### config.mk
export PLATFORM = asap7
export DESIGN_NAME = burst_mem
export DESIGN_NICKNAME = d
export VERILOG_FILES = /design/src/rtl/burst_mem_pkg.sv /design/src/rtl/burst_mem.sv
export SDC_FILE = /design/constraint.sdc
export NUM_CORES = 1
export LEC_CHECK = 0
export ABC_CLOCK_PERIOD_IN_PS = 440
export BUFFER_PORTS_ARGS = -buffer_cell BUFx2_ASAP7_75t_R
export CAP_MARGIN = 20
export CORE_ASPECT_RATIO = 2
export CORE_MARGIN = 2
export CORE_UTILIZATION = 50
export CORNER = WC
export CTS_CLUSTER_DIAMETER = 15
export CTS_CLUSTER_SIZE = 40
export DETAILED_ROUTE_END_ITERATION = 10
export HOLD_SLACK_MARGIN = 8.0
export PLACE_DENSITY = 0.72
export SYNTH_ARGS = -nofsm -noshare
export SYNTH_HDL_FRONTEND = slang
export SYNTH_SLANG_ARGS = --single-unit
### constraint.sdc
# times in ps, capacitances in fF
create_clock -name clk -period 440 [get_ports clk]
set_clock_uncertainty 20 [all_clocks]
set_input_delay 132 -clock clk [delete_from_list [all_inputs] [get_ports clk]]
set_output_delay 132 -clock clk [all_outputs]
set_load 0.5 [all_outputs]
### src/rtl/burst_mem_pkg.sv
// Shared types, widths and the read-only data pattern for the burst memory.
package burst_mem_pkg;

    localparam int unsigned ADDR_W      = 10;
    localparam int unsigned DATA_W      = 8;
    localparam int unsigned LEN_W       = 2;
    localparam int unsigned LAT_W       = 4;
    localparam int unsigned LATENCY_DEF = 3;

    typedef enum logic [1:0] {
        IDLE  = 2'd0,
        WAIT  = 2'd1,
        BURST = 2'd2,
        DONE  = 2'd3
    } state_t;

    // Contents of the fixed memory: low address byte folded with the top two address bits.
    function automatic logic [DATA_W-1:0] pattern(input logic [ADDR_W-1:0] a);
        return a[7:0] ^ {6'b0, a[9:8]};
    endfunction

endpackage

### src/rtl/burst_mem.sv
// Read-only burst memory: accepts one burst request, waits LATENCY cycles,
// then streams burst_len+1 contiguous pattern beats with rlast on the final one.
module burst_mem
    import burst_mem_pkg::*;
#(
    parameter int unsigned LATENCY = LATENCY_DEF
)
(
    input  logic              clk,
    input  logic              reset,
    input  logic              rreq,
    input  logic [ADDR_W-1:0] raddr,
    input  logic [LEN_W-1:0]  burst_len,
    output logic [DATA_W-1:0] rdata,
    output logic              rvalid,
    output logic              rlast
);

    // Counter is loaded with LATENCY-1 so the first beat lands LATENCY edges after accept.
    localparam logic [LAT_W-1:0] LAT_LOAD = LAT_W'(LATENCY - 1);

    state_t             state;
    logic [LAT_W-1:0]   lat_cnt;
    logic [LEN_W-1:0]   beat_cnt;
    logic [LEN_W-1:0]   len;
    logic [ADDR_W-1:0]  addr;

    always_ff @(posedge clk or posedge reset) begin
        if (reset) begin
            state    <= IDLE;
            lat_cnt  <= '0;
            beat_cnt <= '0;
            len      <= '0;
            addr     <= '0;
            rdata    <= '0;
            rvalid   <= 1'b0;
            rlast    <= 1'b0;
        end else begin
            rdata  <= '0;
            rvalid <= 1'b0;
            rlast  <= 1'b0;
            case (state)
                IDLE: begin
                    if (rreq) begin
                        addr     <= raddr;
                        len      <= burst_len;
                        lat_cnt  <= LAT_LOAD;
                        beat_cnt <= '0;
                        state    <= WAIT;
                    end
                end
                // lat_cnt is already zero in BURST, so both states share the beat path.
                WAIT, BURST: begin
                    if (lat_cnt == '0) begin
                        rvalid <= 1'b1;
                        rdata  <= pattern(addr);
                        addr   <= addr + 1'b1;
                        if (beat_cnt == len) begin
                            rlast <= 1'b1;
                            state <= DONE;
                        end else begin
                            beat_cnt <= beat_cnt + 1'b1;
                            state    <= BURST;
                        end
                    end else begin
                        lat_cnt <= lat_cnt - 1'b1;
                    end
                end
                DONE: begin
                    if (!rreq) begin
                        state <= IDLE;
                    end
                end
                default: state <= IDLE;
            endcase
        end
    end

endmodule

Yosys cells after proc, flatten, opt, wreduce, memory -nomap -nowiden
Cells that the tools add are included.
Widths: inputs -> output; s select.
{ "classes": {"addsub": 3, "eq_ne": 9, "n_mux": 22, "n_bitwise": 1, "reduce_logical": 9} }
{ "ops": {"columns": ["op", "count"], "rows": [
  ["$mux 10", 2],
  ["$pmux 10 s2", 1],
  ["$mux 8", 2],
  ["$mux 2", 6],
  ["$add 10x1->10 const B", 1],
  ["$ne 2x2->1 const B", 5],
  ["$reduce_and 3->1", 3],
  ["$mux 4", 2],
  ["$pmux 4 s2", 1],
  ["$xor 8x2->8", 1],
  ["$mux 1", 6],
  ["$pmux 2 s3", 1],
  ["$eq 2x2->1 const B", 2],
  ["$logic_not 4->1", 1],
  ["$pmux 2 s2", 1],
  ["$reduce_and 4->1", 1],
  ["$sub 4x1->4 const B", 1],
  ["$add 2x1->2 const B", 1],
  ["$eq 2x1->1 const B", 1],
  ["$eq 2x2->1", 1],
  ["$logic_not 2->1", 1],
  ["$reduce_and 2->1", 1],
  ["$reduce_bool 2->1", 1],
  ["$reduce_or 2->1", 1]
]} }
{ "totals": {"register_bits": 30} }

Logic depth before layout (Yosys ltp)
Gate-level depths: netlist (run 1).
{ "depth": {"ltp_word": 4, "depth_mapped": 6, "mapped_depth_nobuf": 4} }

Worst setup path before layout (run 1)
Ideal clock, no wire load.
{ "synth_timing": {"path_type": "register to register", "start": "register lat_cnt[0]", "end": "register beat_cnt[0]", "setup_ps": 40.2, "arrival_time_ps": 339.0, "required_ps": 379.8, "path_slack_ps": 40.7, "path_stages_with_launch": 7, "path_buffers": 2, "cell_sequence": "DFFASRHQNx1 AND4x1 BUFx2 AOI21x1 BUFx6f OR3x1 OAI21x1"} }
{ "synth_via": {"elab_chain_cells": 3} }
{ "synth_lines": {"columns": ["element", "line_no", "source"], "rows": [
  ["start, declared", "burst_mem.sv:23", "logic [LAT_W-1:0] lat_cnt;"],
  ["start signal, assigned", "burst_mem.sv:66", "lat_cnt <= lat_cnt - 1'b1;"],
  ["$logic_not 4->1", "burst_mem.sv:54", "if (lat_cnt == '0) begin"],
  ["$ne 2x2->1 (no line)", null, null],
  ["$reduce_and 4->1 (no line)", null, null],
  ["end signal, assigned", "burst_mem.sv:62", "beat_cnt <= beat_cnt + 1'b1;"],
  ["end, declared", "burst_mem.sv:24", "logic [LEN_W-1:0] beat_cnt;"]
]} }
Every way passes these cells.
A chain may end at the register's enable or synchronous reset.

Worst setup path in the final report (run 1)
{ "layout_timing": {"start": "register state[1]", "end": "register addr[8]"} }
{ "layout_via": {"elab_chain_cells": 4, "elab_cells_between_ends": 9, "classes_between": "eq/ne: 4; mux: 1; reduce/logical: 4"} }
{ "layout_lines": {"columns": ["element", "line_no", "source"], "rows": [
  ["start, declared", "burst_mem.sv:22", "state_t state;"],
  ["start signal, assigned", "burst_mem.sv:30", "state <= IDLE;"],
  ["start signal, assigned", "burst_mem.sv:49", "state <= WAIT;"],
  ["start signal, assigned", "burst_mem.sv:60", "state <= DONE;"],
  ["$eq 2x1->1 or $eq 2x2->1 (tied branches)", "burst_mem.sv:42", "case (state)"],
  ["$reduce_or 2->1", "burst_mem.sv:42", null],
  ["$ne 2x2->1 (no line) or $reduce_bool 2->1 (tied branches)", null, null],
  ["$reduce_and 3->1 (no line)", null, null],
  ["end signal, assigned", "burst_mem.sv:45", "addr <= raddr;"],
  ["end signal, assigned", "burst_mem.sv:57", "addr <= addr + 1'b1;"],
  ["end, declared", "burst_mem.sv:26", "logic [ADDR_W-1:0] addr;"]
]} }
Parallel ways exist; a longest one is shown, timed or not.

==> results by group, run 1 <==
Synth
  • Main area contributors after synthesis: DFFASRHQNx1 48%, AO21x1 5.1%, AOI22x1 4.9%
  • Top-area cell type share of the netlist area: 47.56%
  • Yosys warnings: 1
  • Netlist cell types: 26
  • Post-Synthesis Mean Instance Area: 0.1485 um^2
  • Sequential fraction of the synthesis area: 47.56%
  • Cell taking the most area after synthesis: DFFASRHQNx1
  • Syn Inst Count: 161
  • Netlist Area Pre-Place: 23.91 um^2
  • Synthesis-stage register bit count: 30

Hold path
  • Hold Path Stages: 3
  • Hold wc startpoint: raddr[1]
  • HP Class: primary input to flip-flop
  • Worst Hold Path EP: addr[1]

STA
  • Slew Limit Fails: 0
  • Slew HR: 38.34%
  • RSZ-0062 raised after global routing: no
  • Final setup vio count: 0
  • Worst setup margin: 23.06 ps
  • Endpoints failing hold: 0
  • Fin crit period: 416.9 ps
  • Post-route setup TNS: 0 ps
  • Final Cycle Share: 94.76%
  • Worst slew pin tran: 197.3 ps
  • Achievable frequency: 2.398 GHz
  • Worst hold margin: 61.33 ps

Critical path
  • Crit path arrival time: 437 ps
  • Worst R2R Setup Slack: 23 ps
  • RR Endpoint: addr[8]
  • Worst Setup End Kind: flip-flop
  • Crit-path max FO: 13
  • Setup crit start kind: flip-flop
  • Register-to-Register Path Depth: 6
  • Kind of critical path: flip-flop to flip-flop
  • Required @ worst endpoint: 460 ps
  • Critical R2R Launch: state[1]

Clocking
  • CTS tree: done
  • Clk buf depth: 2
  • Post-CTS Setup Bufs: 0
  • CTS resizes: 0
  • Number of H-tree levels: 2
  • Clock Latency Late Sink: 74 ps
  • Root buffer cell: BUFx2
  • Clk sinks: 30
  • CTS Hold Bufs: 0
  • CTS clk-pin slew, worst paths: 45 ps
  • CTS Buf Count: 5

Placement
  • I/O Buffers: 24
  • Final Wtd Congestion: 0.5541
  • Dpl hpwl: 367 um
  • Dpl ws: 17.89 ps

Floorplan
  • Core Box Area: 45.42 um^2
  • IO Pins: 25
  • Die Height: 13.78 um
  • Die Width: 8.889 um
  • Row Count: 35
  • Die ar.: 122.5 um^2
  • Initial Util: 52.65%

Detailed routing
  • DR vias: 1,650
  • M2 WL: 141 um
  • Routed wl M3: 263 um
  • 1st-iter DRT viols: 26
  • ANT nets after route: 0
  • Drt drc: 0
  • Wire length per cell: 1.547 um
  • Final WL: 464 um
  • Avg Vias per Cell: 5.500
  • Wire length on M4: 34 um
  • Router iterations before antenna repair: 4

Finish
  • NumNets Final: 244
  • Share of cells above drive strength 1: 34.78%
  • Fill cell count: 261
  • Layout area overhead: 26.77%
  • Area of the multi-input gates: 10.67 um^2
  • Sequential Area: 11.37 um^2
  • Final core occ: 66.74%
  • Number of diodes: 0

Pwr
  • Final Power: 0.0004023 W
  • Peak supply drop: 5149 uV
  • LEAKAGE: 272.7 nW
  • Cell Pwr Density: 13,270 nW/um^2

Outcome
  • Outcome: finished, final reports clean

Global routing
  • Gr ovfl total: 0
  • Largest net degree at the start of global routing: 31
  • Number of global-route vias before repair: 1,640
  • GRT Overall Usage: 4.690%
  • First-pass GRT wire length: 738 um

Job
  • Max cap viols: 0
state kept, by name (all words and copies together), names as in the netlist:
| name | cells |
|---|---|
| state | 2 |
| rlast | 1 |
| addr | 10 |
| rvalid | 1 |
| beat_cnt | 2 |
| lat_cnt | 4 |
| rdata | 8 |
| len | 2 |
placed cells by master, fill, tap and decap left out, types with 2 or more instances in the layout:
master and count:
BUFx3 2, OR2x2 6, NOR2x1 11, AO21x1 14
OA21x2 11, DFFASRHQNx1 30, OA211x2 2, BUFx8 3
TIEHIx1 30, XOR2x2 3, OR4x1 6, AND3x1 5
OAI22x1 4, NAND2x1 6, INVx1 17, INVx2 2
BUFx2 44, XNOR2x2 3, OR3x1 7, AOI22x1 8
OAI21x1 9, AND2x2 2
logic make-up (layout without fill, tap and decap cells):
kind of cell              count (synthesis)  count (layout)  share of synthesized area [%]
AOI/OAI and AO/OA                        50              50                          23.60
xor gates and xnor gates                  6               6                          4.024
buffers and inverters                    29              69                          7.622
DFF                                      30              30                          47.56
other                                     1              30                         0.1829
and+or+nand+nor                          45              45                          17.01
through the flow:
stage	std cells	area, um^2
after detailed placement	289	29.19
after floorplan	190	25.18
final	300	30.31
after global placement	289	29.19
after CTS	297	30.08
after global routing	300	30.31
report_power, final:
group / leakage (nW) / internal [W] / switching, W
clock network: 14.6 / 0.0000269 / 0.0000212
registers: 69.4 / 0.0000983 / 0.0000193
logic: 189 / 0.000114 / 0.000122
area by class of cell:
| class | count | area share [%] |
|---|---|---|
| multi-input combinational | 101 | 35.21 |
| sequential | 30 | 37.52 |
| tie | 30 | 4.329 |
| clock buffer | 8 | 2.934 |
| timing repair buffer | 42 | 10.44 |
| tap | 70 | 6.734 |
| inverter | 19 | 2.838 |
metal layers:
metal	GRT usage, %	share of wire, %
M2	7.505	30
M3	10.98	57
M4	1.648	7.3
M5	2.352	5.4
M6	0	0
M7	0	0
critical path: stages, from the launching register on:
cell and delay, ps:
DFFASRHQNx1 122, BUFx3 45, AND3x1 49, AOI21x1 34, BUFx6f 46, AO21x1 42
AOI22x1 23
synth_stat cells:
master        n
XNOR2x2       3
BUFx6f        3
OAI22x1       4
NOR2x1       11
OA22x2        1
AOI22x1       8
AND2x2        2
OA211x2       2
TIEHIx1       1
OAI21x1       9
AND4x1        1
NAND2x1       6
INVx2         1
BUFx2         5
DFFASRHQNx1  30
OR5x1         1
BUFx3         2
OA21x2       11
OR2x2         6
AND3x1        5
AOI21x1       1
INVx1        18
OR3x1         7
XOR2x2        3
AO21x1       14
OR4x1         6
worst max path at each step:
stage	slack, ps	cells past startpoint	startpoint	endpoint
2_1_floorplan	41	6	lat_cnt[0]	beat_cnt[0]
3_3_place_gp	26	5	state[1]	lat_cnt[3]
3_5_place_dp	18	5	state[1]	lat_cnt[3]
4_1_cts	12	5	state[1]	addr[0]
5_1_grt	12	5	state[1]	addr[0]
6_report	23	6	state[1]	addr[8]
Power figures use the tool's default switching activity.
==> inputs of run 2 (changes only) <==
--- a/config.mk
+++ b/config.mk
@@ -5,18 +5,17 @@
 export SDC_FILE = /design/constraint.sdc
 export NUM_CORES = 1
 export LEC_CHECK = 0
-export ABC_CLOCK_PERIOD_IN_PS = 440
+export ABC_CLOCK_PERIOD_IN_PS = 496
 export BUFFER_PORTS_ARGS = -buffer_cell BUFx2_ASAP7_75t_R
 export CAP_MARGIN = 20
 export CORE_ASPECT_RATIO = 2
 export CORE_MARGIN = 2
-export CORE_UTILIZATION = 50
+export CORE_UTILIZATION = 42
 export CORNER = WC
 export CTS_CLUSTER_DIAMETER = 15
 export CTS_CLUSTER_SIZE = 40
 export DETAILED_ROUTE_END_ITERATION = 10
 export HOLD_SLACK_MARGIN = 8.0
-export PLACE_DENSITY = 0.72
 export SYNTH_ARGS = -nofsm -noshare
 export SYNTH_HDL_FRONTEND = slang
 export SYNTH_SLANG_ARGS = --single-unit
==> constraint.sdc (replaced) <==
# times in ps, capacitances in fF
create_clock -name clk -period 496 [get_ports clk]
set_clock_uncertainty 20 [all_clocks]
set_input_delay 148.8 -clock clk [delete_from_list [all_inputs] [get_ports clk]]
set_output_delay 148.8 -clock clk [all_outputs]
set_load 0.5 [all_outputs]
==> results by group, run 2 (synthesized netlist as in run 1, its figures left out) <==
Floorplan
  • Die ar.: 136.9 um^2
  • Core Box Area: 53.74 um^2
  • Die Width: 9.335 um
  • IO Pins: 25
  • Die Height: 14.67 um
  • Initial Util: 44.49%
  • Row Count: 38

STA
  • Final setup vio count: 0
  • Achievable frequency: 2.317 GHz
  • RSZ-0062 raised after global routing: no
  • Slew Limit Fails: 0
  • Endpoints failing hold: 0
  • Worst slew pin tran: 197.8 ps
  • Post-route setup TNS: 0 ps
  • Worst setup margin: 64.41 ps
  • Fin crit period: 431.6 ps
  • Final Cycle Share: 87.01%
  • Slew HR: 38.20%

Critical path
  • Crit-path max FO: 8
  • Setup crit start kind: flip-flop
  • Required @ worst endpoint: 516 ps
  • Kind of critical path: flip-flop to flip-flop
  • Crit path arrival time: 452 ps
  • Worst Setup End Kind: flip-flop

Pwr
  • P_int: 0.0002039 W
  • Total net switching power: 0.0001430 W
  • Net Sw Frac: 41.18%
  • Logic pwr share: 56.0%
  • LEAKAGE: 259.5 nW
  • Cell Pwr Density: 11,700 nW/um^2
  • Seq pwr share: 32.5%
  • Peak supply drop: 4594 uV
  • Clk pwr share: 11.5%

Finish
  • Share of cells above drive strength 1: 31.82%
  • NumNets Final: 234
  • Sequential Area: 11.37 um^2
  • Final core occ: 55.21%
  • Most common cell after layout, fill and taps aside: BUFx2
  • Regs by FF count: addr x10, rdata x8, lat_cnt x4
  • Commonest non-fill, non-tap cells in the layout: 36 x BUFx2, 30 x DFFASRHQNx1, 30 x TIEHIx1
  • Top reg by flops: addr
  • Number of diodes: 0
  • Fill cell count: 300
  • Layout area overhead: 24.09%
  • Largest register FFs: 10
  • Area of the multi-input gates: 10.67 um^2

Placement
  • Dpl ws: 34.80 ps
  • Dpl hpwl: 379.9 um
  • I/O Buffers: 24
  • Final Wtd Congestion: 0.5288

Clocking
  • CTS tree: done
  • CTS Buf Count: 5
  • Post-CTS Setup Bufs: 0
  • CTS clk-pin slew, worst paths: 45 ps
  • Clk sinks: 30
  • CTS Hold Bufs: 0
  • Number of H-tree levels: 2
  • Root buffer cell: BUFx2
  • Clk buf depth: 2
  • Clock Latency Late Sink: 76 ps
  • CTS resizes: 0

Detailed routing
  • ANT nets after route: 0
  • M2 WL: 150 um
  • Avg Vias per Cell: 5.486
  • Wire length on M4: 36 um
  • Wire length per cell: 1.635 um
  • DR vias: 1,624
  • Router iterations before antenna repair: 2
  • Routed wl M3: 278 um
  • Drt drc: 0
  • 1st-iter DRT viols: 24
  • Final WL: 484 um

Global routing
  • GRT Overall Usage: 4.475%
  • First-pass GRT wire length: 775 um
  • Gr ovfl total: 0
  • Number of global-route vias before repair: 1,622
  • Largest net degree at the start of global routing: 31

Job
  • Max cap viols: 0

Hold path
  • HP Class: flip-flop to flip-flop

Outcome
  • Outcome: finished, final reports clean
run 2: path summary, 6_finish.rpt:
check                           start         end  slack, ps  cells past startpoint
max in group asynchronous       reset  lat_cnt[1]        309                      2
max                        lat_cnt[0]     addr[8]         64                      5
min                           addr[9]     addr[9]         73                      1
max reg2reg                lat_cnt[0]     addr[8]         64                      5
min in group asynchronous       reset    rdata[6]         94                      2
min reg2reg                   addr[9]     addr[9]         73                      1
run 2: layout make-up:
cell class	count	share of cell area, %
multi-input cells	101	35.97
clock buffers	8	2.752
inverters	19	2.899
well taps	76	7.469
flip-flops and latches	30	38.33
tie cells	30	4.423
repair buffers	32	8.157
run 2: routing by layer:
| metal | up-vias | global-route usage, % | part of all wire (%) |
|---|---|---|---|
| M1 | 632 | - | - |
| M2 | 911 | 7.002 | 31 |
| M3 | 64 | 10.60 | 57 |
| M4 | 17 | 1.972 | 7.4 |
| M5 | 0 | 1.997 | 3.7 |
| M6 | 0 | 0 | 0 |
| M7 | - | 0 | 0 |
run 2: critical path, stage by stage, from the launching register on:
cell and delay [ps]:
DFFASRHQNx1 120, AND4x1 92, AOI21x1 42, BUFx2 57
AO21x1 42, AOI22x1 20
run 2: through the flow:
step,area (um^2),std cells,total power [W],hold WS [ps]
2_1_floorplan,25.18,190,0.0002831,66.70
3_3_place_gp,28.85,288,0.0003060,70.15
3_5_place_dp,28.85,288,0.0003094,73.72
4_1_cts,29.67,296,0.0003494,72.62
5_1_grt,29.67,296,0.0003618,69.53
6_report,29.67,296,0.0003472,73.05
run 2: power by group through the flow:
stage	logic, W	registers (W)	clock network [W]
floorplan	0.000175	0.000108	0
global placement	0.000192	0.000114	0
detailed placement	0.000195	0.000115	0
CTS	0.000195	0.000113	0.0000411
finish	0.000194	0.000113	0.0000399
global route	0.000204	0.000115	0.0000430
==> inputs of run 3 (changes only) <==
--- a/config.mk
+++ b/config.mk
@@ -8,6 +8,8 @@
 export ABC_CLOCK_PERIOD_IN_PS = 496
 export BUFFER_PORTS_ARGS = -buffer_cell BUFx2_ASAP7_75t_R
 export CAP_MARGIN = 20
+export CELL_PAD_IN_SITES_DETAIL_PLACEMENT = 1
+export CELL_PAD_IN_SITES_GLOBAL_PLACEMENT = 1
 export CORE_ASPECT_RATIO = 2
 export CORE_MARGIN = 2
 export CORE_UTILIZATION = 42
@@ -16,6 +18,7 @@
 export CTS_CLUSTER_SIZE = 40
 export DETAILED_ROUTE_END_ITERATION = 10
 export HOLD_SLACK_MARGIN = 8.0
+export PLACE_DENSITY_LB_ADDON = 0.1
 export SYNTH_ARGS = -nofsm -noshare
 export SYNTH_HDL_FRONTEND = slang
 export SYNTH_SLANG_ARGS = --single-unit
==> results by group, run 3 (synthesized netlist as in run 1, its figures left out) <==
Detailed routing
  • DR vias: 1,629
  • Drt drc: 0
  • Avg Vias per Cell: 5.522
  • ANT nets after route: 0
  • Wire length per cell: 1.722 um
  • Router iterations before antenna repair: 2
  • Final WL: 508 um
  • 1st-iter DRT viols: 19

Placement
  • Final Wtd Congestion: 0.5345
  • Placed Area: 28.71 um^2
  • I/O Buffers: 24
  • Dpl hpwl: 403.4 um

Finish
  • Top reg by flops: addr
  • Most common cell after layout, fill and taps aside: BUFx2
  • Largest register FFs: 10
  • Final Cell Area: 29.52 um^2
  • Commonest non-fill, non-tap cells in the layout: 36 x BUFx2, 30 x DFFASRHQNx1, 30 x TIEHIx1
  • NumNets Final: 233
  • Number of diodes: 0
  • Share of cells above drive strength 1: 31.51%
  • Regs by FF count: addr x10, rdata x8, lat_cnt x4
  • Layout area overhead: 23.48%
  • Final core occ: 54.94%
  • Fill cell count: 386

Outcome
  • Outcome: finished, final reports clean

Floorplan
  • Core Box Area: 53.74 um^2
  • Row Count: 38
  • Die ar.: 136.9 um^2
  • Die Width: 9.335 um
  • IO Pins: 25
  • Initial Util: 44.49%
  • Die Height: 14.67 um

Global routing
  • Number of global-route vias before repair: 1,673
  • First-pass GRT wire length: 834 um
  • Largest net degree at the start of global routing: 31
  • Gr ovfl total: 0
  • GRT Overall Usage: 4.785%

Critical path
  • Worst path bufs/invs: 2
  • Crit path arrival time: 490 ps
  • Register-to-Register Path Depth: 5
  • Setup crit start kind: flip-flop
  • Crit-path cells: XOR2x2 -> BUFx3 -> NAND2x1 -> INVx2 -> AO21x1
  • Critical R2R Launch: state[1]
  • Worst R2R Setup Slack: 42 ps
  • Kind of critical path: flip-flop to flip-flop
  • Worst setup path end: state[1]
  • Crit path depth: 5
  • CP startpoint: state[1]
  • Crit-path max FO: 24
  • Worst Setup End Kind: flip-flop
  • Slowest Stage Delay on Critical Path: 140 ps
  • RR Endpoint: state[1]
  • Required @ worst endpoint: 532 ps
  • Critical path's top delay family: flip-flops
  • Slowest cell on the critical path: DFFASRHQNx1

Clocking
  • Clk buf depth: 2
  • CTS Hold Bufs: 0
  • Post-CTS Setup Bufs: 0
  • Root buffer cell: BUFx2
  • Clock Latency Late Sink: 77 ps
  • Number of H-tree levels: 2
  • CTS tree: done
  • CTS Buf Count: 5
  • CTS clk-pin slew, worst paths: 46 ps
  • CTS resizes: 0
  • Clk sinks: 30

Pwr
  • Cell Pwr Density: 11,700 nW/um^2
  • Net Sw Frac: 41.56%
  • Total net switching power: 0.0001435 W
  • Peak supply drop: 4461 uV
  • LEAKAGE: 256.5 nW
  • Clk pwr share: 11.7%
  • P_int: 0.0002016 W
  • Final Power: 0.0003453 W
  • Seq pwr share: 32.9%
  • Logic pwr share: 55.4%

STA
  • Worst slew pin tran: 194.7 ps
  • Final Cycle Share: 91.51%
  • Worst hold margin: 72.65 ps
  • Post-route setup TNS: 0 ps
  • RSZ-0062 raised after global routing: no
  • Slew HR: 39.16%
  • Final setup vio count: 0
  • Slew Limit Fails: 0
  • Fin crit period: 453.9 ps
  • Achievable frequency: 2.203 GHz
  • Endpoints failing hold: 0

Job
  • Max cap viols: 0

Hold path
  • HP Class: flip-flop to flip-flop
[run 3: worst min path at each step]
stage             start  endpoint  cells past startpoint
6_report        addr[9]   addr[9]                      1
5_1_grt        raddr[1]   addr[1]                      3
4_1_cts         addr[9]   addr[9]                      1
3_5_place_dp    addr[9]   addr[9]                      1
3_3_place_gp    addr[9]   addr[9]                      1
2_1_floorplan   addr[9]   addr[9]                      1
[run 3: routing by layer]
| metal | vias to the layer above | routed length, um | GRT usage (%) |
|---|---|---|---|
| M7 | - | 0 | 0 |
| M6 | 0 | 0 | 0 |
| M5 | 0 | 17 | 1.762 |
| M4 | 20 | 33 | 1.825 |
| M3 | 69 | 300 | 11.36 |
| M2 | 910 | 156 | 8.036 |
| M1 | 630 | - | - |
[run 3: layout make-up]
class                           count  area, um^2  area share, %
Tap cell                           76       2.216          7.506
Multi-Input combinational cell    101       10.67          36.15
Inverter                           19      0.8602          2.914
Sequential cell                    30       11.37          38.52
Tie cell                           30       1.312          4.444
Clock buffer                        8      0.8165          2.765
Timing Repair Buffer               31       2.274          7.704
[run 3: metrics by stage]
stage	setup WS, ps	cells
CTS	36.51	295
finish	42.10	295
floorplan	81.92	190
detailed placement	29.64	287
global route	23.71	295
global placement	37.76	287
[run 3: power by group through the flow]
| stage | logic, W | clock network (W) | registers [W] |
|---|---|---|---|
| floorplan | 0.000175 | 0 | 0.000108 |
| global placement | 0.000188 | 0 | 0.000114 |
| detailed placement | 0.000193 | 0 | 0.000116 |
| CTS | 0.000193 | 0.0000411 | 0.000114 |
| global route | 0.000203 | 0.0000431 | 0.000116 |
| finish | 0.000191 | 0.0000403 | 0.000114 |
